===== config.mk =====
export PLATFORM = asap7
export DESIGN_NAME = sprite_compositor
export DESIGN_NICKNAME = d
export VERILOG_FILES = /design/src/rtl/sprite_compositor.sv
export SDC_FILE = /design/constraint.sdc
export NUM_CORES = 1
export LEC_CHECK = 0
export BUFFER_PORTS_ARGS = -buffer_cell BUFx4_ASAP7_75t_R
export CORE_MARGIN = 1
export CORE_UTILIZATION = 56
export CORNER = TC
export DETAILED_ROUTE_END_ITERATION = 10
export PLACE_DENSITY = 0.83
export SLEW_MARGIN = 30
export SYNTH_ARGS = -nofsm -noshare
export SYNTH_HDL_FRONTEND = slang
export SYNTH_SLANG_ARGS = --single-unit

===== constraint.sdc =====
# times in ps, capacitances in fF
create_clock -name clk -period 525 [get_ports clk]
set_clock_uncertainty 5 [all_clocks]
set_input_delay 26.25 -clock clk [delete_from_list [all_inputs] [get_ports clk]]
set_output_delay 26.25 -clock clk [all_outputs]
set_load 0.5 [all_outputs]

===== src/rtl/sprite_compositor.sv =====
// Purpose: merges overlay, N keyed player sprites and a procedural stage background into one 12-bit RGB pixel stream.
// Latency: ROM_LATENCY+2 cycles from scan position / bright / overlay inputs to rgb; spr_addr is registered one cycle after the scan.
// Backpressure: none, one pixel per clock with no stalls; the caller delays sync by the same latency.
//
// Ports:
//   clk, rst              pixel clock, synchronous active-high reset
//   bright, hCount/vCount scan position and visible-area flag from the VGA timing generator
//   spr_x/spr_y           per-sprite top-left corner, 10 bits each, sprite i at [10i+9:10i]
//   flip, flash_trig      per-sprite horizontal mirror and hit-flash start pulse
//   spr_addr / spr_pixel  external sprite ROM address (registered) and returned data
//   ovl_valid/ovl_pixel   overlay layer (health/shield bars), highest priority when bright
//   rgb                   registered {R,G,B} output
module sprite_compositor #(
   parameter int NUM_SPRITES  = 2,
   parameter int SW_LOG2      = 7,
   parameter int SH_LOG2      = 7,
   parameter int ROM_LATENCY  = 1,
   parameter int GROUND_Y     = 394,
   parameter int KEY_B_MIN    = 12,
   parameter int FLASH_FRAMES = 8
) (
   input  logic                                   clk,
   input  logic                                   rst,
   input  logic                                   bright,
   input  logic [9:0]                             hCount,
   input  logic [9:0]                             vCount,
   input  logic [10*NUM_SPRITES-1:0]              spr_x,
   input  logic [10*NUM_SPRITES-1:0]              spr_y,
   input  logic [NUM_SPRITES-1:0]                 flip,
   input  logic [NUM_SPRITES-1:0]                 flash_trig,
   output logic [(SW_LOG2+SH_LOG2)*NUM_SPRITES-1:0] spr_addr,
   input  logic [12*NUM_SPRITES-1:0]              spr_pixel,
   input  logic                                   ovl_valid,
   input  logic [11:0]                            ovl_pixel,
   output logic [11:0]                            rgb
);

   localparam int          AW    = SW_LOG2 + SH_LOG2;
   localparam int          FW    = $clog2(FLASH_FRAMES + 1);
   localparam logic [10:0] SPR_W = 11'(1 << SW_LOG2);
   localparam logic [10:0] SPR_H = 11'(1 << SH_LOG2);

   // Side-band data that travels alongside the ROM read. Only bit 4 of the
   // column is needed by the ground checkerboard, so only that bit is carried.
   typedef struct packed {
      logic                   bright;
      logic                   h4;
      logic [9:0]             v;
      logic [NUM_SPRITES-1:0] in_reg;
      logic                   ovl_valid;
      logic [11:0]            ovl_pixel;
   } sb_t;

   logic [NUM_SPRITES-1:0] in_reg;
   logic [AW*NUM_SPRITES-1:0] addr_d;
   sb_t                    sb_in;
   sb_t                    sb_q [0:ROM_LATENCY];
   sb_t                    sb_o;
   logic                   frame_tick;
   logic [NUM_SPRITES-1:0][FW-1:0] fcnt;
   logic                   spr_hit;
   logic [11:0]            spr_col;
   logic [3:0]             sky_b;
   logic [3:0]             ground_g;
   logic [11:0]            rgb_d;

   function automatic logic is_opaque(input logic [11:0] p);
      return !((p[11:4] == 8'h00) && (32'(p[3:0]) >= KEY_B_MIN));
   endfunction

   // Stage 0: region test and ROM address per sprite. Comparisons are 11 bits
   // wide so a sprite placed near 1023 cannot wrap back onto column/row 0.
   for (genvar i = 0; i < NUM_SPRITES; i++) begin : g_spr
      logic [10:0]        x11;
      logic [10:0]        y11;
      logic [SW_LOG2-1:0] lx_raw;
      logic [SW_LOG2-1:0] lx;
      logic [SH_LOG2-1:0] ly;

      assign x11 = {1'b0, spr_x[10*i +: 10]};
      assign y11 = {1'b0, spr_y[10*i +: 10]};
      assign in_reg[i] = ({1'b0, hCount} >= x11) && ({1'b0, hCount} < x11 + SPR_W) &&
                         ({1'b0, vCount} >= y11) && ({1'b0, vCount} < y11 + SPR_H);
      // Low bits of the difference only depend on low bits of the operands.
      assign lx_raw = hCount[SW_LOG2-1:0] - spr_x[10*i +: SW_LOG2];
      assign ly     = vCount[SH_LOG2-1:0] - spr_y[10*i +: SH_LOG2];
      // W-1-lx equals the bitwise complement because W is a power of two.
      assign lx     = flip[i] ? ~lx_raw : lx_raw;
      assign addr_d[AW*i +: AW] = in_reg[i] ? {ly, lx} : '0;
   end

   assign sb_in = '{bright:    bright,
                    h4:        hCount[4],
                    v:         vCount,
                    in_reg:    in_reg,
                    ovl_valid: ovl_valid,
                    ovl_pixel: ovl_pixel};

   // Address register plus side-band delay line; stage ROM_LATENCY lines up
   // with the ROM word returned for the address registered alongside stage 0.
   always_ff @(posedge clk) begin
      if (rst) begin
         spr_addr <= '0;
         for (int k = 0; k <= ROM_LATENCY; k++) begin
            sb_q[k] <= '0;
         end
      end else begin
         spr_addr <= addr_d;
         sb_q[0]  <= sb_in;
         for (int k = 1; k <= ROM_LATENCY; k++) begin
            sb_q[k] <= sb_q[k-1];
         end
      end
   end

   assign sb_o = sb_q[ROM_LATENCY];

   // Hit flash: counts frames down from FLASH_FRAMES; a trigger beats the tick.
   assign frame_tick = (hCount == 10'd0) && (vCount == 10'd0);

   always_ff @(posedge clk) begin
      if (rst) begin
         fcnt <= '0;
      end else begin
         for (int i = 0; i < NUM_SPRITES; i++) begin
            if (flash_trig[i]) begin
               fcnt[i] <= FW'(FLASH_FRAMES);
            end else if (frame_tick && (fcnt[i] != '0)) begin
               fcnt[i] <= fcnt[i] - FW'(1);
            end
         end
      end
   end

   // Sprite layer: walk from lowest priority upward so index 0 ends up on top.
   always_comb begin
      spr_hit = 1'b0;
      spr_col = 12'h000;
      for (int i = NUM_SPRITES - 1; i >= 0; i--) begin
         if (sb_o.in_reg[i] && is_opaque(spr_pixel[12*i +: 12])) begin
            spr_hit = 1'b1;
            spr_col = fcnt[i][0] ? 12'hFFF : spr_pixel[12*i +: 12];
         end
      end
   end

   assign sky_b    = (sb_o.v[9:8] != 2'b00) ? 4'hF : sb_o.v[7:4];
   assign ground_g = (sb_o.h4 ^ sb_o.v[3]) ? 4'hC : 4'h8;

   always_comb begin
      rgb_d = 12'h000;
      if (!sb_o.bright) begin
         rgb_d = 12'h000;
      end else if (sb_o.ovl_valid) begin
         rgb_d = sb_o.ovl_pixel;
      end else if (spr_hit) begin
         rgb_d = spr_col;
      end else if (32'(sb_o.v) < GROUND_Y) begin
         rgb_d = {8'h00, sky_b};
      end else begin
         rgb_d = {4'h0, ground_g, 4'h1};
      end
   end

   always_ff @(posedge clk) begin
      if (rst) begin
         rgb <= 12'h000;
      end else begin
         rgb <= rgb_d;
      end
   end

endmodule


==> impl_metrics.ini, run 1 <==
[floorplan]
die_x_um = 14.2
start_util_pct = 57.5
core_area_um2 = 144
ios = 144
die-area_um2 = 200
fp-row-count = 44
die_h_um = 14.2

[detailed_routing]
vias_per_cell = 6.67
drc_errors = 0
ant_nets = 0
firstDrtPassIters = 4
drt_iter0_drc = 118
drt_wl_total_mm = 1.67
vias = 6053
wl_per_cell_um = 1.84

[clocking]
path_clk_slew_ps = 30
cts_num_sinks = 100
cts_tree = done
post-cts-setup-buffers = 0
clk_latency_ps = 66
numCtsBuffers = 9
htreeDepth = 3
cts_buffer_depth = 2
clockRootBuffer = BUFx4

[yosys]
postSynth.asyncResetShare_pct = 0
ys_seq_area_share_pct = 35.3
yosysWarnings = 1
ys_seq_elements = 100
syn-cell-area_um2 = 82.7
synth-main-ff-cell = DFFHQNx1
synth.avg_cell_area_um2 = 0.130
synthCells = 638
syn_nets = 750
synthDistinctLibCells = 39

[finish]
drive_above_1_share_pct = 51.2
layout.nets = 926
layout_common_cells = BUFx4, INVx1, DFFHQNx1, BUFx2, XNOR2x2
layout_commonest_cell = BUFx4
area_growth_pct = 24.4
nFillCells = 681
antenna-diode-count = 0
fin_util_pct = 71.6

[power]
p_leak_nw = 93.0
peakVddDrop_v = 0.00185
total_power_uw = 509
power_density_nw_per_um2 = 4950

[worst_setup_path]
critPathRequiredTime_ps = 571
worstPathArrival_ps = 396
cpLargestDelayFamily = adder cells
crit_chain = BUFx2 -> BUFx4 -> INVx1 -> FAx1 -> INVx1 -> FAx1 -> MAJx2 -> MAJx2 -> MAJx2 -> MAJx2 -> NAND2x1 -> AND4x1
r2r_cells = 3
critPathLaunchType = input port
endpoint_kind = flop
path_depth = 12
cpMaxStageDelayCell = NAND2x1
critPathMostFrequentCell = MAJx2
cpPeakStageDelay_ps = 47
crit_type = in -> reg
cp_max_fo = 14
critPathBufInv = 4

[global_routing]
grt_pass1_wl_mm = 2.68
grt_util_all_layers_pct = 10.4
first_global_vias = 5819
grt-ovfl-total = 0
grt_max_degree = 33

[place]
place.gp.congestion = 0.596
hpwlAfterDp_mm = 1.34
portBuffers = 143

[timing]
finalSetupTns_ps = 0
min_period_ps = 349
finalSetupViolations = 0
rsz0062_at_grt = false
hold_ws_ps = 2.05
finalHoldViolCount = 0
fmax_ghz = 2.86
finalMaxSlewViolations = 0
slew_headroom_pct = 45.6
period_share_pct = 66.6
worst_pin_slew_ps = 174

[job]
drv_cap = 0

[min_path]
min_path_type = in -> reg
hold_depth = 2

[outcome]
status = finished clean
## cell type report
class	instances	area (µm²)	area share (%)
multi-input cells	399	46.0	44.7
inverters	109	4.78	4.65
well taps	88	2.57	2.49
clock buffers	11	1.47	1.43
flip-flops and latches	100	29.2	28.3
clock inverters	5	0.496	0.482
repair buffers	195	18.4	17.9
## report_power, final
part | internal (mW) | switching (mW) | leakage [nW]
Sequential | 0.232 | 0.00389 | 22.3
Combinational | 0.0798 | 0.0556 | 68.2
Clock | 0.0592 | 0.0784 | 2.54
Total | 0.371 | 0.138 | 93.0
## cells in the mapped netlist (3+ instances only)
| cell type | count | area share [%] |
|---|---|---|
| XOR2x2 | 10 | 1.9 |
| AOI21x1 | 7 | 0.99 |
| OR4x1 | 7 | 0.86 |
| XNOR2x2 | 50 | 9.7 |
| BUFx3 | 3 | 0.32 |
| BUFx2 | 20 | 1.8 |
| OA21x2 | 37 | 4.6 |
| BUFx6f | 6 | 1.1 |
| AND5x1 | 6 | 0.85 |
| INVx1 | 108 | 5.7 |
| NOR2x1 | 48 | 5.1 |
| AND2x4 | 5 | 0.88 |
| AND3x1 | 20 | 2.1 |
| OA211x2 | 18 | 2.5 |
| AND2x2 | 48 | 5.1 |
| FAx1 | 8 | 2.0 |
| NAND2x1 | 19 | 2.0 |
| AO221x1 | 9 | 1.6 |
| OR2x2 | 3 | 0.32 |
| OR3x1 | 12 | 1.3 |
| AO21x1 | 17 | 1.8 |
| DFFHQNx1 | 100 | 35 |
| AO32x1 | 3 | 0.42 |
| AO22x1 | 3 | 0.48 |
| MAJx2 | 28 | 4.4 |
| AND4x1 | 23 | 2.8 |
## kinds of logic after synthesis
kind of cell	after synthesis	share of synthesized area (%)
simple gates	198	23.1
fa+ha+maj	36	6.42
flops	100	35.3
xor+xnor	61	11.8
buf+inv	139	9.06
compound gates	104	14.3
## through the flow
step,std cells,worst slack [ps],cell area [µm²]
2_1_floorplan,638,157,82.7
6_report,907,176,103
3_5_place_dp,839,118,97.1
3_3_place_gp,839,125,97.1
5_1_grt,907,168,103
4_1_cts,903,179,103
## path summary, 6_finish.rpt
check	endpoint	start	slack, ps
worst min register to register	sb_q[0][52]$_SDFF_PP0_	sb_q[0][25]$_SDFF_PP0_	38
worst max-delay path	spr_addr[21]$_SDFF_PP0_	vCount[1]	176
worst min-delay path	sb_q[0][52]$_SDFF_PP0_	rst	2
worst max register to register	rgb[7]$_SDFF_PP0_	sb_q[0][39]$_SDFF_PP0_	252
## state kept, by name, summed over array words and instances (netlist names)
register / flops
fcnt: 8
rgb: 12
sb_q: 52
spr_addr: 28
## routing by layer
layer | GRT usage [%] | part of all wire [%] | vias to the layer above | wire length [µm]
M1 | - | - | 2428 | -
M2 | 22.1 | 35 | 3155 | 576
M3 | 21.5 | 49 | 393 | 819
M4 | 3.40 | 12 | 77 | 199
M5 | 3.40 | 4.2 | 0 | 70
M6 | 0 | 0 | 0 | 0
M7 | 0 | 0 | - | 0
## timing repair
action,in CTS,in global routing
gates resized for setup,0,0
hold buffers,48,4
hold endpoints to repair,37,3
(Power assumes the default switching activity.)
==> run 2: changes to the inputs <==
- ABC_AREA: default -> 1
- CORE_UTILIZATION: 56 -> 51
- PLACE_DENSITY: 0.83 -> 0.79
- clock period: 525 -> 300 ps (I/O delays scaled with it)
==> run 2 against run 1 <==
  * First-iteration DRC count shrank 26%
  * Synthesized cell count grew 10%
  * Critical path depth shrank 6
  * Via count grew 7.5%
  * Total power grew 97%
  * Die area grew 20%
  * Non-clock buffer count grew 96
  * Global-route usage shrank 0.93 points
  * Largest power group unchanged
==> impl_metrics.ini, run 2 <==
[min_path]
min_to = rgb[7]$_SDFF_PP0_
min_path_type = in -> reg
min_from = spr_pixel[7]
hold_depth = 5

[power]
total_power_mw = 1.00
peakVddDrop_v = 0.00346
power_density_nw_per_um2 = 8160
p_leak_nw = 106

[timing]
slew_headroom_pct = 52.5
layout_setup_ws_ps = 35.3
rsz0062_at_grt = false
finalSetupTns_ps = 0
finalSetupViolations = 0
period_share_pct = 88.2
worst_pin_slew_ps = 152
fmax_ghz = 3.78
finalMaxSlewViolations = 0
min_period_ps = 265
finalHoldViolCount = 0

[detailed_routing]
wl_m4_um = 128
vias_per_cell = 6.00
ant_nets = 0
firstDrtPassIters = 3
vias = 6506
drc_errors = 0
drt_iter0_drc = 87
m2Wirelength_um = 666
wl_per_cell_um = 1.67
drt_wl_total_mm = 1.81
wl_m3_um = 938

[finish]
top_register = sb_q
top_regs = sb_q (52), spr_addr (28), rgb (12)
area_growth_pct = 31.3
antenna-diode-count = 0
layout_commonest_cell = BUFx4
layout.nets = 1093
drive_above_1_share_pct = 48.8
largest_reg_flops = 52
fin_util_pct = 68.7
layout_common_cells = BUFx4, BUFx2, INVx1, DFFHQNx1, NOR2x1

[place]
place.gp.congestion = 0.567
pre_cts_ws_ps = -22.1
portBuffers = 143
hpwlAfterDp_mm = 1.48

[worst_setup_path]
critPathRequiredTime_ps = 353
rr_startpoint = fcnt[4]$_SDFFE_PP0P_
crit_type = reg -> reg
critPathLaunchType = flop
r2r_slack_ps = 35
r2r_end = rgb[9]$_SDFF_PP0_
endpoint_kind = flop
cp_max_fo = 13
r2r_cells = 6
worstPathArrival_ps = 318

[yosys]
synth_top_area_cell = DFFHQNx1
ys_seq_elements = 100
postSynth.asyncResetShare_pct = 0
synth_area_leaders = DFFHQNx1, NOR2x1, XOR2x2, AOI21x1, INVx1
syn_nets = 814
synth.avg_cell_area_um2 = 0.133
syn-cell-area_um2 = 93.4
ys_seq_area_share_pct = 31.2
synthDistinctLibCells = 38
synth-main-ff-cell = DFFHQNx1
yosysMostFrequentCell = INVx1
synthCells = 702
yosysWarnings = 1
synth_top_area_share_pct = 31.2
netlist_top_cells_count = INVx1, DFFHQNx1, NOR2x1, AOI21x1, XOR2x2

[floorplan]
start_util_pct = 52.3
core_area_um2 = 179
die_h_um = 15.5
ios = 144
fp-row-count = 49
die-area_um2 = 241
die_x_um = 15.5

[global_routing]
grt-ovfl-total = 0
grt_util_all_layers_pct = 9.42
grt_pass1_wl_mm = 3.01
grt_max_degree = 38
first_global_vias = 6748

[clocking]
post-cts-setup-buffers = 0
path_clk_slew_ps = 36
htreeDepth = 3
numCtsBuffers = 9
clk_latency_ps = 70
cts_tree = done
cts_num_sinks = 100
clockRootBuffer = BUFx4
cts_buffer_depth = 2

[outcome]
status = finished clean

[job]
drv_cap = 0
run 2: cell count changes after synthesis, sizes merged, moves of 27 or more:
cell and change:
XNOR2 -29, NOR3 +27, NOR2 +43, XOR2 +37
OAI21 +31, AOI21 +43
run 2: through the flow:
stage / cells / cell area [µm²] / hold slack (ps)
6_report: 1084 / 123 / 3.65
5_1_grt: 1084 / 123 / 0.497
4_1_cts: 1082 / 123 / 0.409
3_5_place_dp: 951 / 111 / 41.8
3_3_place_gp: 951 / 111 / 41.7
2_1_floorplan: 702 / 93.4 / 15.1
run 2: cells by family (layout without fill, tap and decap cells):
family,count (synthesis),in the layout,synth area share [%]
AO/OA/AOI/OAI,132,132,15.7
flip-flops,100,100,31.2
adder cells (fa/ha/maj),14,14,2.59
XOR/XNOR,69,69,11.9
buffers and inverters,135,419,8.46
AND/OR/NAND/NOR,252,252,30.2
run 2: how the worst max path moves through the flow:
stage / slack, ps / from / cells past startpoint / to
detailed placement: -22 / hCount[0] / 13 / spr_addr[8]$_SDFF_PP0_
finish: 35 / fcnt[4]$_SDFFE_PP0P_ / 6 / rgb[9]$_SDFF_PP0_
global placement: -17 / hCount[0] / 13 / spr_addr[21]$_SDFF_PP0_
global route: 26 / fcnt[4]$_SDFFE_PP0P_ / 6 / rgb[8]$_SDFF_PP0_
floorplan: 4 / hCount[0] / 12 / spr_addr[18]$_SDFF_PP0_
CTS: 35 / fcnt[4]$_SDFFE_PP0P_ / 6 / rgb[8]$_SDFF_PP0_
run 2: layout make-up:
type | count | area, µm²
Clock buffer | 9 | 0.919
Clock inverter | 7 | 2.10
Fill cell | 871 | 55.9
Inverter | 112 | 5.12
Multi-Input combinational cell | 467 | 56.4
Sequential cell | 100 | 29.2
Tap cell | 98 | 2.86
Timing Repair Buffer | 291 | 26.2
run 2: routing by layer:
layer	vias to the layer above	global-route usage (%)	part of all wire, %
M7	-	0	0
M3	277	20.3	52
M1	2718	-	-
M4	81	2.65	7.1
M2	3430	19.6	37
M5	0	3.09	4.3
M6	0	0	0
run 2: power by group:
group / switching (mW) / internal (mW)
Combinational: 0.167 / 0.169
Sequential: 0.00544 / 0.406
Clock: 0.173 / 0.0801
Total: 0.345 / 0.655
run 2: timing repair:
action | in CTS | in global routing
hold endpoints to repair | 53 | 2
gates resized for setup | 0 | 0
hold buffers | 115 | 2
run 2: worst max-delay path, stage by stage, from the launching register on:
cell and delay, ps:
DFFHQNx1 77, INVx1 62, OA21x2 42, OAI21x1 10, BUFx2 22, AOI21x1 11
BUFx2 21
